**src/rtl/dmem_arbiter_if.sv**
```systemverilog
// Bundle of the two requester ports and the shared data-memory port seen by dmem_arbiter.
// The master modport is the requester/memory side; the slave modport is the arbiter.
interface dmem_arbiter_if;
   logic        i_m0_req;
   logic [15:0] i_m0_addr;
   logic [31:0] i_m0_wdata;
   logic        i_m0_wren;
   logic [2:0]  i_m0_ctrl;
   logic        i_m0_lock;
   logic        o_m0_gnt;
   logic        o_m0_rvalid;
   logic [31:0] o_m0_rdata;

   logic        i_m1_req;
   logic [15:0] i_m1_addr;
   logic [31:0] i_m1_wdata;
   logic        i_m1_wren;
   logic [2:0]  i_m1_ctrl;
   logic        i_m1_lock;
   logic        o_m1_gnt;
   logic        o_m1_rvalid;
   logic [31:0] o_m1_rdata;

   logic [15:0] o_mem_addr;
   logic [31:0] o_mem_wdata;
   logic        o_mem_wren;
   logic [2:0]  o_mem_ctrl;
   logic [31:0] i_mem_rdata;
   logic [1:0]  o_owner;

   modport slave (
      input  i_m0_req, i_m0_addr, i_m0_wdata, i_m0_wren, i_m0_ctrl, i_m0_lock,
      output o_m0_gnt, o_m0_rvalid, o_m0_rdata,
      input  i_m1_req, i_m1_addr, i_m1_wdata, i_m1_wren, i_m1_ctrl, i_m1_lock,
      output o_m1_gnt, o_m1_rvalid, o_m1_rdata,
      output o_mem_addr, o_mem_wdata, o_mem_wren, o_mem_ctrl, o_owner,
      input  i_mem_rdata
   );

   modport master (
      output i_m0_req, i_m0_addr, i_m0_wdata, i_m0_wren, i_m0_ctrl, i_m0_lock,
      input  o_m0_gnt, o_m0_rvalid, o_m0_rdata,
      output i_m1_req, i_m1_addr, i_m1_wdata, i_m1_wren, i_m1_ctrl, i_m1_lock,
      input  o_m1_gnt, o_m1_rvalid, o_m1_rdata,
      input  o_mem_addr, o_mem_wdata, o_mem_wren, o_mem_ctrl, o_owner,
      output i_mem_rdata
   );
endinterface

```
**src/rtl/dmem_arbiter.sv**
```systemverilog
// Round-robin arbiter sharing one data-memory port between the LSU (m0) and a debug/DMA
// master (m1), with bounded lock ownership and one-cycle registered read return.
module dmem_arbiter #(
   parameter int LOCK_MAX = 16
) (
   input  logic           i_clk,
   input  logic           i_rst,
   dmem_arbiter_if.slave  bus
);

   typedef enum logic [1:0] {
      IDLE = 2'b00,
      OWN0 = 2'b01,
      OWN1 = 2'b10
   } state_t;

   localparam logic [7:0] LCNT_LAST = 8'(LOCK_MAX - 1);

   state_t      state;
   logic        prio;
   logic [7:0]  lcnt;
   logic        gnt0;
   logic        gnt1;
   logic        gnt_lock;
   logic        m0_rvld_p1;
   logic        m1_rvld_p1;
   logic [31:0] m0_rdata_p1;
   logic [31:0] m1_rdata_p1;

   // Stage p0: combinational grant and memory request mux
   always_comb begin
      gnt0 = 1'b0;
      gnt1 = 1'b0;
      case (state)
         IDLE: begin
            if (bus.i_m0_req && bus.i_m1_req) begin
               gnt0 = ~prio;
               gnt1 = prio;
            end else begin
               gnt0 = bus.i_m0_req;
               gnt1 = bus.i_m1_req;
            end
         end
         OWN0:    gnt0 = bus.i_m0_req;
         OWN1:    gnt1 = bus.i_m1_req;
         default: ;
      endcase
      if (i_rst) begin
         gnt0 = 1'b0;
         gnt1 = 1'b0;
      end
   end

   always_comb begin
      bus.o_mem_addr  = 16'h0000;
      bus.o_mem_wdata = 32'h0000_0000;
      bus.o_mem_wren  = 1'b0;
      bus.o_mem_ctrl  = 3'b010;
      gnt_lock        = 1'b0;
      if (gnt0) begin
         bus.o_mem_addr  = bus.i_m0_addr;
         bus.o_mem_wdata = bus.i_m0_wdata;
         bus.o_mem_wren  = bus.i_m0_wren;
         bus.o_mem_ctrl  = bus.i_m0_ctrl;
         gnt_lock        = bus.i_m0_lock;
      end else if (gnt1) begin
         bus.o_mem_addr  = bus.i_m1_addr;
         bus.o_mem_wdata = bus.i_m1_wdata;
         bus.o_mem_wren  = bus.i_m1_wren;
         bus.o_mem_ctrl  = bus.i_m1_ctrl;
         gnt_lock        = bus.i_m1_lock;
      end
   end

   assign bus.o_m0_gnt = gnt0;
   assign bus.o_m1_gnt = gnt1;

   // Stage p1: ownership FSM, round-robin pointer and registered read return
   always_ff @(posedge i_clk) begin
      if (i_rst) begin
         state       <= IDLE;
         prio        <= 1'b0;
         lcnt        <= 8'd0;
         m0_rvld_p1  <= 1'b0;
         m1_rvld_p1  <= 1'b0;
         m0_rdata_p1 <= 32'h0000_0000;
         m1_rdata_p1 <= 32'h0000_0000;
      end else begin
         m0_rvld_p1 <= gnt0 && !bus.i_m0_wren;
         m1_rvld_p1 <= gnt1 && !bus.i_m1_wren;
         if (gnt0 && !bus.i_m0_wren) m0_rdata_p1 <= bus.i_mem_rdata;
         if (gnt1 && !bus.i_m1_wren) m1_rdata_p1 <= bus.i_mem_rdata;

         if (gnt0 || gnt1) begin
            // A forced release leaves prio pointing at the other master, so it wins next.
            prio <= gnt0;
            if (gnt_lock && (lcnt < LCNT_LAST)) begin
               state <= gnt0 ? OWN0 : OWN1;
               lcnt  <= lcnt + 8'd1;
            end else begin
               state <= IDLE;
               lcnt  <= 8'd0;
            end
         end else if (state != IDLE) begin
            state <= IDLE;
            lcnt  <= 8'd0;
         end
      end
   end

   assign bus.o_m0_rvalid = m0_rvld_p1;
   assign bus.o_m1_rvalid = m1_rvld_p1;
   assign bus.o_m0_rdata  = m0_rdata_p1;
   assign bus.o_m1_rdata  = m1_rdata_p1;
   assign bus.o_owner     = state;

endmodule
```
**src/flat_wrapper.sv**
```systemverilog
// flat-port wrapper written by rule: the top's interface ports become plain ports
module dmem_arbiter_flat 
#(
   parameter int LOCK_MAX = 16
)
  (i_clk, i_rst, bus_i_m0_req, bus_i_m0_addr, bus_i_m0_wdata, bus_i_m0_wren, bus_i_m0_ctrl, bus_i_m0_lock, bus_o_m0_gnt, bus_o_m0_rvalid, bus_o_m0_rdata, bus_i_m1_req, bus_i_m1_addr, bus_i_m1_wdata, bus_i_m1_wren, bus_i_m1_ctrl, bus_i_m1_lock, bus_o_m1_gnt, bus_o_m1_rvalid, bus_o_m1_rdata, bus_o_mem_addr, bus_o_mem_wdata, bus_o_mem_wren, bus_o_mem_ctrl, bus_o_owner, bus_i_mem_rdata);
  dmem_arbiter_if bus_i ();
  input  logic i_clk;
  input  logic i_rst;
  input wire logic [$bits(bus_i.i_m0_req)-1:0] bus_i_m0_req;
  input wire logic [$bits(bus_i.i_m0_addr)-1:0] bus_i_m0_addr;
  input wire logic [$bits(bus_i.i_m0_wdata)-1:0] bus_i_m0_wdata;
  input wire logic [$bits(bus_i.i_m0_wren)-1:0] bus_i_m0_wren;
  input wire logic [$bits(bus_i.i_m0_ctrl)-1:0] bus_i_m0_ctrl;
  input wire logic [$bits(bus_i.i_m0_lock)-1:0] bus_i_m0_lock;
  output wire logic [$bits(bus_i.o_m0_gnt)-1:0] bus_o_m0_gnt;
  output wire logic [$bits(bus_i.o_m0_rvalid)-1:0] bus_o_m0_rvalid;
  output wire logic [$bits(bus_i.o_m0_rdata)-1:0] bus_o_m0_rdata;
  input wire logic [$bits(bus_i.i_m1_req)-1:0] bus_i_m1_req;
  input wire logic [$bits(bus_i.i_m1_addr)-1:0] bus_i_m1_addr;
  input wire logic [$bits(bus_i.i_m1_wdata)-1:0] bus_i_m1_wdata;
  input wire logic [$bits(bus_i.i_m1_wren)-1:0] bus_i_m1_wren;
  input wire logic [$bits(bus_i.i_m1_ctrl)-1:0] bus_i_m1_ctrl;
  input wire logic [$bits(bus_i.i_m1_lock)-1:0] bus_i_m1_lock;
  output wire logic [$bits(bus_i.o_m1_gnt)-1:0] bus_o_m1_gnt;
  output wire logic [$bits(bus_i.o_m1_rvalid)-1:0] bus_o_m1_rvalid;
  output wire logic [$bits(bus_i.o_m1_rdata)-1:0] bus_o_m1_rdata;
  output wire logic [$bits(bus_i.o_mem_addr)-1:0] bus_o_mem_addr;
  output wire logic [$bits(bus_i.o_mem_wdata)-1:0] bus_o_mem_wdata;
  output wire logic [$bits(bus_i.o_mem_wren)-1:0] bus_o_mem_wren;
  output wire logic [$bits(bus_i.o_mem_ctrl)-1:0] bus_o_mem_ctrl;
  output wire logic [$bits(bus_i.o_owner)-1:0] bus_o_owner;
  input wire logic [$bits(bus_i.i_mem_rdata)-1:0] bus_i_mem_rdata;
  assign bus_i.i_m0_req = bus_i_m0_req;
  assign bus_i.i_m0_addr = bus_i_m0_addr;
  assign bus_i.i_m0_wdata = bus_i_m0_wdata;
  assign bus_i.i_m0_wren = bus_i_m0_wren;
  assign bus_i.i_m0_ctrl = bus_i_m0_ctrl;
  assign bus_i.i_m0_lock = bus_i_m0_lock;
  assign bus_o_m0_gnt = bus_i.o_m0_gnt;
  assign bus_o_m0_rvalid = bus_i.o_m0_rvalid;
  assign bus_o_m0_rdata = bus_i.o_m0_rdata;
  assign bus_i.i_m1_req = bus_i_m1_req;
  assign bus_i.i_m1_addr = bus_i_m1_addr;
  assign bus_i.i_m1_wdata = bus_i_m1_wdata;
  assign bus_i.i_m1_wren = bus_i_m1_wren;
  assign bus_i.i_m1_ctrl = bus_i_m1_ctrl;
  assign bus_i.i_m1_lock = bus_i_m1_lock;
  assign bus_o_m1_gnt = bus_i.o_m1_gnt;
  assign bus_o_m1_rvalid = bus_i.o_m1_rvalid;
  assign bus_o_m1_rdata = bus_i.o_m1_rdata;
  assign bus_o_mem_addr = bus_i.o_mem_addr;
  assign bus_o_mem_wdata = bus_i.o_mem_wdata;
  assign bus_o_mem_wren = bus_i.o_mem_wren;
  assign bus_o_mem_ctrl = bus_i.o_mem_ctrl;
  assign bus_o_owner = bus_i.o_owner;
  assign bus_i.i_mem_rdata = bus_i_mem_rdata;
  dmem_arbiter #(.LOCK_MAX(LOCK_MAX)) u_core (.i_clk(i_clk), .i_rst(i_rst), .bus(bus_i));
endmodule
```
**config.mk**
```make
export PLATFORM = asap7
export DESIGN_NAME = dmem_arbiter_flat
export DESIGN_NICKNAME = d
export VERILOG_FILES = /design/src/rtl/dmem_arbiter_if.sv /design/src/rtl/dmem_arbiter.sv /design/src/flat_wrapper.sv
export SDC_FILE = /design/constraint.sdc
export NUM_CORES = 1
export LEC_CHECK = 0
export BUFFER_PORTS_ARGS = -buffer_cell BUFx2_ASAP7_75t_R
export CAP_MARGIN = 20
export CORE_MARGIN = 2
export CORE_UTILIZATION = 48
export CORNER = BC
export CTS_CLUSTER_DIAMETER = 25
export DETAILED_ROUTE_END_ITERATION = 16
export HOLD_SLACK_MARGIN = 6.0
export PLACE_DENSITY_LB_ADDON = 0.3
export SYNTH_ARGS = -nofsm -noshare
export SYNTH_HDL_FRONTEND = slang
export SYNTH_SLANG_ARGS = --single-unit
```
**constraint.sdc**
```tcl
# times in ps, capacitances in fF
create_clock -name i_clk -period 620 [get_ports i_clk]
set_clock_uncertainty 15 [all_clocks]
set_input_delay 124 -clock i_clk [delete_from_list [all_inputs] [get_ports i_clk]]
set_output_delay 124 -clock i_clk [all_outputs]
set_load 5 [all_outputs]
```
==> reports/summary.txt, run 1 <==
Max clock buf depth: 2
DRC violation total after the first TritonRoute iteration: 137
Netlist area before placement: 51.0 um2
Critical-path cell list: BUFx2 > AND2x2 > AO211x2 > INVx2 > AO22x1 > BUFx2
H-Tree Depth: 3
Delay-heaviest family, CP: buffers and inverters
Crit-path max cell delay: 67 ps
Reg-to-reg slack, setup: 307 ps
Placed wire-length estimate: 1.48 mm
Tcrit/Tclk final: 80.9%
Congestion Overflow GR: 0
Total Power Consumption: 485 uW
Total count of max-transition violations in the final report: 0
TritonCTS Buffers: 9
Category of the worst setup path launch point: input port
Antenna Violating Nets Remaining: 0
Buffer count from post-CTS setup fixing: 0
Clock tree from TritonCTS: built
Number of detailed-route iterations in the first pass: 4
Count of synthesis-stage warnings from yosys: 1
Port Buffer Count: 263
Setup TNS Final: 0 ps
Area Growth Syn to Fin: 42.5%
Slowest-stage cell, CP: INVx2_ASAP7_75t_R
Synthesized area per cell: 0.130 um2
Die height: 14.3 um
Via count of the first global-routing pass: 4730
Buffer cell driving the clock tree root: BUFx2_ASAP7_75t_R
Worst-path fanout max: 54
Max Fclk: 1990 MHz
Overall die area: 205 um2
Leakage power total: 0.0467 uW
Share of post-route cells with drive strength above 1: 61.0%
Status: completed
Number of nets produced by synthesis: 535
Critical Path Sink Type: output port
Fill cells: 556
Number of remaining DRC errors: 0
Number of flip-flops and latches in the synthesized netlist: 73
Effective utilization at floorplan: 50.1%
DR vias/cell: 6.78
Insertion delay to the later sink of the worst-skew pair: 46 ps
M2 track demand over resource: 17.2%
Sequential-to-total area share from yosys stat: 41.7%
M4 layer usage reported by global route: 8.77%
Top-level I/O count: 264
Global routing usage on M3: 16.5%
Core area: 102 um2
Worst setup path endpoint: bus_o_mem_wdata[24]
Critical Path Source: bus_i_m1_req
Most frequent cell on the critical path: BUFx2_ASAP7_75t_R
Stages on worst setup path: 6
Most common cell after layout, fill and taps aside: BUFx2_ASAP7_75t_R
Clock sink count: 73
Transition time at the pin with the least slew margin: 198 ps
Number of distinct library cells after synthesis: 30
Total buffers and inverters traversed by the critical path: 3
Count of vias placed by the detailed router: 4848
Global-route wire length before repair: 2.68 mm
Worst Path Class, Setup: input port to output port
Worst vdd rail ir drop: 3020 uV
Antenna Cells: 0
Fin Hold WS: 31.2 ps
Cell Pwr Density: 6670 nW/um2
CTS clock-pin slew for the worst setup and hold paths: 27 ps
Commonest cells after routing, fill and taps aside: BUFx2_ASAP7_75t_R, INVx1_ASAP7_75t_R, DFFHQNx1_ASAP7_75t_R, OA211x2_ASAP7_75t_R, AO22x1_ASAP7_75t_R
Final number of setup-violating endpoints: 0
Die Span X: 14.3 um
Area taken by flip-flops and latches: 21.3 um2
Number of cells on the worst reg-to-reg path: 4
Multi-input gate area: 23.8 um2
Final estimated routing congestion in global placement: 0.716
Reg-to-reg critical path endpoint: u_core.bus.o_m1_rdata[6]
Most Crowded Layer GR: M2
Hold Buf Count CTS: 0
Required time at the worst-slack endpoint: 481 ps
Total of cells resized after clock tree synthesis: 0
Number of standard-cell rows in the floorplan: 37
Gate count of the mapped netlist: 393
Hold/Removal Path Class: flop to flop
Max-cap violations: 0
Pin count of the biggest net entering global routing: 68
GR Util All Layers: 10.3%
Slew headroom: 38.0%
Launching point of the worst reg2reg path: u_core.bus.o_owner[1]
RSZ-0062 raised after global routing: no
Fin nets: 778
Final hold vios: 0
Routed len/inst: 2.52 um
Routed wire length: 1.80 mm
Time the worst path needs with I/O delays and setup: 502 ps
Arrival time worst endpoint: 363 ps
-- logic make-up after synthesis --
| logic type | share of synthesized area, % |
|---|---|
| buffers and inverters | 11.7 |
| AO/OA/AOI/OAI | 30.7 |
| XOR/XNOR | 0.314 |
| flip-flops | 41.7 |
| AND/OR/NAND/NOR | 15.6 |
-- Yosys cell counts (all sizes together) --
cell / count / area, um2
AND2: 5 / 0.437
AND3: 4 / 0.350
AND4: 1 / 0.117
AND5: 1 / 0.117
AO21: 4 / 0.350
AO211: 2 / 0.467
AO22: 50 / 6.56
AOI21: 1 / 0.117
AOI211: 2 / 0.350
BUF: 32 / 2.58
DFFHQN: 73 / 21.3
INV: 77 / 3.38
NAND2: 2 / 0.175
NAND3: 2 / 0.321
NOR2: 2 / 0.233
OA21: 1 / 0.102
OA211: 64 / 7.46
OA22: 1 / 0.146
OAI21: 1 / 0.117
OR2: 33 / 3.18
OR3: 32 / 2.80
OR4: 2 / 0.219
XNOR2: 1 / 0.160
-- routing by layer --
metal	up-vias	wire length [um]
M7	-	0
M6	4	9
M5	10	284
M4	195	326
M3	452	682
M2	2336	500
M1	1851	-
-- how the worst min path moves through the flow --
stage                   start              to  depth (start not counted)
4_1_cts        u_core.lcnt[0]  u_core.lcnt[0]                          1
3_3_place_gp   u_core.lcnt[0]  u_core.lcnt[0]                          1
2_1_floorplan  u_core.lcnt[0]  u_core.lcnt[0]                          1
5_1_grt        u_core.lcnt[0]  u_core.lcnt[0]                          1
3_5_place_dp   u_core.lcnt[0]  u_core.lcnt[0]                          1
6_report       u_core.lcnt[0]  u_core.lcnt[0]                          1
-- sequential cells by signal, summed over array words and instances (netlist names) --
signal,count
u_core.bus.o_m0_rdata,32
u_core.bus.o_m1_rdata,32
u_core.lcnt,4
u_core.bus.o_owner,2
u_core.bus.o_m0_rvalid,1
u_core.bus.o_m1_rvalid,1
u_core.prio,1
-- layout make-up --
cell class	count	area share, %
multi-input cells	211	32.7
flip-flops and latches	73	29.3
repair buffers	264	26.5
inverters	77	4.65
clock buffers	15	3.51
well taps	74	2.97
clock inverters	1	0.441
-- report_power, final --
group / total (uW) / leakage, uW / internal [uW] / switching (uW)
clock network: 179 / 0.00240 / 111 / 67.8
logic: 115 / 0.0323 / 51.1 / 63.8
registers: 191 / 0.0120 / 188 / 3.09
-- stage by stage --
step,util [%],instance area (um2),setup slack [ps],instances
after floorplan,-,51.0,238,393
after global placement,68.5,69.9,141,699
after detailed placement,68.5,69.9,136,699
after CTS,71.3,72.7,135,715
after global routing,71.3,72.7,112,715
final,71.3,72.7,118,715
Note: power is estimated with default switching activity, not from simulation.
==> run 2: changes to the inputs <==
- CORE_UTILIZATION: 48 -> 40
- clock period: 620 -> 410 ps (I/O delays scaled with it)
==> run 2 against run 1 <==
Net effect: flip-flop and latch count is the same; global-route usage shrank 1.2 points; sequential power grew 52%; sequential share of layout area shrank 0.19 points; wire length grew 2.2%; power grew 50%; via count grew 1.5%; utilization shrank 12 points; non-clock buffer count grew 6.
==> reports/summary.txt, run 2 (synthesized netlist as in run 1, its figures left out) <==
Commonest cells after routing, fill and taps aside: BUFx2_ASAP7_75t_R, INVx1_ASAP7_75t_R, DFFHQNx1_ASAP7_75t_R, OA211x2_ASAP7_75t_R, AO22x1_ASAP7_75t_R
Post-place instance area: 70.6 um2 (+1.1%)
Final estimated routing congestion in global placement: 0.666 (-7.0%)
Port Buffer Count: 263 (unchanged)
Antenna Violating Nets Remaining: 0 (unchanged)
Time the worst path needs with I/O delays and setup: 341 ps
Fin Hold WS: 30.7 ps (-0.450 ps)
Slowest-stage cell, CP: DFFHQNx1_ASAP7_75t_R
Core area: 124 um2 (+22%)
Number of standard-cell rows in the floorplan: 41 (+11%)
Slew headroom: 64.2% (+26 points)
Worst vdd rail ir drop: 7870 uV (+160%)
Pin count of the biggest net entering global routing: 68 (unchanged)
Share of power burned in registers: 39.8% (+0.3 points)
Number of remaining DRC errors: 0 (unchanged)
H-Tree Depth: 3 (unchanged)
Required time at the worst-slack endpoint: 313 ps (-168 ps)
Routed len/inst: 2.53 um (+0.20%)
Net load switching power: 205 uW (+52%)
DR vias/cell: 6.75 (-0.48%)
Leakage power total: 0.0471 uW (+0.95%)
Total buffers and inverters traversed by the critical path: 2 (-1)
Number of detailed-route iterations in the first pass: 3 (-1)
Final hold vios: 0 (unchanged)
Global-route wire length before repair: 2.64 mm (-1.5%)
Final number of setup-violating endpoints: 0 (unchanged)
Total M3 wirelength after detailed routing: 689 um (+1.0%)
Logic pwr share: 24.0% (+0.3 points)
Area Growth Syn to Fin: 43.5%
Int Pwr: 523 uW (+49%)
GR Util All Layers: 9.09% (-1.2 points)
Total of cells resized after clock tree synthesis: 0 (unchanged)
TritonCTS Buffers: 9 (unchanged)
Final std cells w/o fill: 729 (+2.0%)
Effective utilization at floorplan: 41.0% (-9.0 points)
Placed instance count: 713 (+2.0%)
Routed M4 length: 389 um (+19%)
Tcrit/Tclk final: 83.3%
Clock tree from TritonCTS: built
Crit-path max cell delay: 50 ps (-17 ps)
Placed wire-length estimate: 1.50 mm (+1.7%)
Routed wire length: 1.84 mm (+2.2%)
Overall die area: 234 um2 (+14%)
Clock power share: 36.2% (-0.6 points)
Fin worst setup slack: 68.5 ps (-49.8 ps)
Arrival time worst endpoint: 244 ps (-118 ps)
Critical Path Sink Type: output port
Critical-path cell list: AND2x2 > AO211x2 > INVx2 > AO22x1 > BUFx2
Transition time at the pin with the least slew margin: 115 ps (-83.6 ps)
Max clock buf depth: 2 (unchanged)
Pre-CTS worst setup slack: 80.6 ps (-54.9 ps)
Antenna Cells: 0 (unchanged)
Total count of max-transition violations in the final report: 0 (unchanged)
Clock sink count: 73 (unchanged)
Count of vias placed by the detailed router: 4919 (+1.5%)
Total routed wire length on the M2 layer: 528 um (+5.6%)
DRC violation total after the first TritonRoute iteration: 135 (-1.5%)
Congestion Overflow GR: 0 (unchanged)
Category of the worst setup path launch point: flop
Via count of the first global-routing pass: 4720 (-0.21%)
Cell Pwr Density: 9940 nW/um2 (+49%)
Hold/Removal Path Class: flop to flop
Max Fclk: 2930 MHz
Buffer cell driving the clock tree root: BUFx4_ASAP7_75t_R
Hold Buf Count CTS: 0 (unchanged)
Delay-heaviest family, CP: buffers and inverters
Setup TNS Final: 0 ps (unchanged)
RSZ-0062 raised after global routing: no
CTS clock-pin slew for the worst setup and hold paths: 18 ps (-9 ps)
Die Span X: 15.3 um (+6.9%)
Insertion delay to the later sink of the worst-skew pair: 46 ps (about the same)
Top-level I/O count: 264 (unchanged)
Max-cap violations: 0 (unchanged)
Fin nets: 784 (+0.77%)
Worst-path fanout max: 52 (-3.7%)
Buffer count from post-CTS setup fixing: 0 (unchanged)
Share of post-route cells with drive strength above 1: 61.4% (+0.36 points)
Post-route cell area: 73.2 um2 (+0.66%)
Status: completed
Die height: 15.3 um (+6.9%)
Worst Path Class, Setup: flop to output port
Switching part of the total: 28.2% (+0.41 points)
Most common cell after layout, fill and taps aside: BUFx2_ASAP7_75t_R
==> run 2: through the flow <==
stage / power, uW / utilization, %
after global placement: 474 / 56.8
after global routing: 746 / 58.9
after floorplan: 408 / -
after detailed placement: 475 / 56.8
after CTS: 732 / 58.9
final: 728 / 58.9
==> run 2: per-layer routing <==
layer  global-route usage (%)  part of all wire, %
M2                       15.5                   29
M3                       15.0                   37
M4                       9.29                   21
M5                       6.12                   13
M6                          0                    0
M7                          0                    0
==> run 2: power by group through the flow <==
stage	sequential, uW	clock (uW)	combinational [uW]
after floorplan	300	0	108
after global placement	300	0	174
after detailed placement	300	0	175
after CTS	290	266	175
after global routing	290	274	181
final	290	263	174
==> run 2: layout make-up <==
cell class	instances	area, um2
Inverter	77	3.38
Clock inverter	2	0.219
Multi-Input combinational cell	211	23.8
Clock buffer	14	2.38
Tap cell	82	2.39
Sequential cell	73	21.3
Fill cell	647	51.1
Timing Repair Buffer	270	19.8
==> run 2: path summary, 6_finish.rpt <==
kind                                    end             startpoint  slack (ps)  cells past startpoint
setup / recovery          bus_o_mem_ctrl[2]  u_core.bus.o_owner[0]          69                      5
hold reg to reg              u_core.lcnt[0]         u_core.lcnt[0]          31                      1
hold / removal               u_core.lcnt[0]         u_core.lcnt[0]          31                      1
setup reg to reg  u_core.bus.o_m0_rdata[15]  u_core.bus.o_owner[1]         158                      6
==> run 3: changes to the inputs <==
- CORE_UTILIZATION: 40 -> 44
- clock period: 410 -> 340 ps (I/O delays scaled with it)
==> run 3 against run 2 <==
Net effect: clock-buffer cell count is 1 lower; clock power is 9.9% lower; sequential share of layout area rose by 0.26 points; register-to-register slack got worse by 39 ps; first-iteration DRC count is 48% lower; combinational power rose by 21%; sequential power is 21% higher; power increased by 9.5%; hold slack got worse by 14 ps; critical endpoint is now bus_o_mem_wdata[8]; largest cell class unchanged.
==> reports/summary.txt, run 3 (synthesized netlist as in run 1, its figures left out) <==
Status: completed
Number of detailed-route iterations in the first pass: 4 (+1)
Number of standard-cell rows in the floorplan: 39 (-4.9%)
Max Fclk: 3110 MHz
Clock sink count: 73 (unchanged)
Die height: 14.8 um (-3.4%)
Fill cells: 622 (-3.9%)
Core area: 113 um2 (-9.5%)
Hold/Removal Path Class: input port to flop
Pin count of the biggest net entering global routing: 68 (unchanged)
Max clock buf depth: 2 (unchanged)
M2 track demand over resource: 15.3% (-0.16 points)
Effective utilization at floorplan: 45.3% (+4.3 points)
Top-level I/O count: 264 (unchanged)
Arrival time worst endpoint: 239 ps (-5 ps)
Area Growth Syn to Fin: 42.2%
Transition time at the pin with the least slew margin: 142 ps (+27.3 ps)
Tcrit/Tclk final: 94.7%
Max-cap violations: 0 (unchanged)
Slew headroom: 55.6% (-8.5 points)
Clock tree from TritonCTS: built
Number of remaining DRC errors: 0 (unchanged)
TritonCTS Buffers: 9 (unchanged)
M4 layer usage reported by global route: 10.8% (+1.5 points)
Area taken by flip-flops and latches: 21.3 um2 (unchanged)
Final Util: 64.5% (+5.6 points)
Critical Path Sink Type: output port
Final estimated routing congestion in global placement: 0.633 (-4.9%)
RSZ-0062 raised after global routing: no
Commonest cells after routing, fill and taps aside: BUFx2_ASAP7_75t_R, INVx1_ASAP7_75t_R, DFFHQNx1_ASAP7_75t_R, OA211x2_ASAP7_75t_R, AO22x1_ASAP7_75t_R
Fin nets: 786 (+0.26%)
Count of vias placed by the detailed router: 4868 (-1.0%)
Routed len/inst: 2.43 um (-3.7%)
Time the worst path needs with I/O delays and setup: 322 ps
Hold Buf Count CTS: 0 (unchanged)
Overall die area: 218 um2 (-6.7%)
Most Crowded Layer GR: M3
Total of cells resized after clock tree synthesis: 0 (unchanged)
DR vias/cell: 6.70 (-0.76%)
Total count of max-transition violations in the final report: 0 (unchanged)
Routed M4 length: 390 um (+0.26%)
Routed wire length: 1.77 mm (-4.0%)
Total routed wire length on the M2 layer: 503 um (-4.7%)
Category of the worst setup path launch point: flop
Multi-input gate area: 23.8 um2 (unchanged)
Antenna Cells: 0 (unchanged)
Antenna Violating Nets Remaining: 0 (unchanged)
Worst vdd rail ir drop: 5020 uV (-36%)
Worst Path Class, Setup: flop to output port
CTS clock-pin slew for the worst setup and hold paths: 17 ps (about the same)
DRC violation total after the first TritonRoute iteration: 70 (-48%)
Port Buffer Count: 263 (unchanged)
GR Util All Layers: 9.44% (+0.36 points)
Global routing usage on M3: 15.4% (+0.39 points)
Worst-path fanout max: 38 (-27%)
Share of post-route cells with drive strength above 1: 61.5% (+0.12 points)
Final number of setup-violating endpoints: 0 (unchanged)
H-Tree Depth: 3 (unchanged)
Congestion Overflow GR: 0 (unchanged)
Most common cell after layout, fill and taps aside: BUFx2_ASAP7_75t_R
Required time at the worst-slack endpoint: 257 ps (-56 ps)
Total M3 wirelength after detailed routing: 661 um (-4.1%)
Leakage power total: 0.0465 uW (-1.3%)
Die Span X: 14.8 um (-3.4%)
Placed wire-length estimate: 1.46 mm (-2.8%)
Via count of the first global-routing pass: 4606 (-2.4%)
Buffer cell driving the clock tree root: BUFx4_ASAP7_75t_R
Buffer count from post-CTS setup fixing: 0 (unchanged)
Global-route wire length before repair: 2.55 mm (-3.2%)
Setup TNS Final: 0 ps (unchanged)
Final hold vios: 0 (unchanged)
Insertion delay to the later sink of the worst-skew pair: 46 ps (about the same)
Cell Pwr Density: 11000 nW/um2 (+10%)
## run 3: changes by cell type in the layout (fill, tap and decap cells not counted)
cell,delta
BUFx24_ASAP7_75t_R,-2
INVx3_ASAP7_75t_R,+2
BUFx2_ASAP7_75t_R,+1
BUFx3_ASAP7_75t_R,+1
BUFx6f_ASAP7_75t_R,+1
INVx6_ASAP7_75t_R,-1
## run 3: path summary, 6_finish.rpt
kind | to | from | slack, ps | depth (start not counted)
worst min-delay path | u_core.lcnt[0] | i_rst | 17 | 2
worst max-delay path | bus_o_mem_wdata[8] | u_core.bus.o_owner[1] | 18 | 6
worst max register to register | u_core.bus.o_m1_rdata[21] | u_core.bus.o_owner[1] | 119 | 5
worst min register to register | u_core.lcnt[0] | u_core.lcnt[0] | 31 | 1
## run 3: worst max-delay path, stage by stage (launching register included)
cell and delay [ps]:
DFFHQNx1_ASAP7_75t_R 53, NAND2x1_ASAP7_75t_R 21, AO211x2_ASAP7_75t_R 30, INVx2_ASAP7_75t_R 8, BUFx3_ASAP7_75t_R 29, AO22x1_ASAP7_75t_R 25, BUFx2_ASAP7_75t_R 21
## run 3: area by class of cell
cell class,count,area share (%)
flip-flops and latches,73,29.3
repair buffers,272,27.6
multi-input cells,211,32.8
clock buffers,13,2.17
well taps,78,3.13
clock inverters,3,0.342
inverters,77,4.66
## run 3: where the power goes
part           switching (uW)  internal, uW  total [uW]
logic                     116          94.0         210
clock network             118           119         237
registers                5.59           344         350
## run 3: metrics by stage
stage	cell area (um2)	total power, uW	setup slack, ps	cells	hold slack (ps)
3_5_place_dp	70.7	573	42.5	711	31.0
2_1_floorplan	51.0	491	69.8	393	27.7
6_report	72.6	797	18.0	727	17.2
4_1_cts	72.6	800	19.3	727	16.6
3_3_place_gp	70.7	571	44.8	711	30.0
5_1_grt	72.6	817	8.91	727	16.0
## run 3: per-layer routing
metal / vias up / share of wire, %
M7: - / 0
M2: 2401 / 28
M6: 0 / 0
M1: 1867 / -
M4: 156 / 22
M3: 442 / 37
M5: 2 / 12
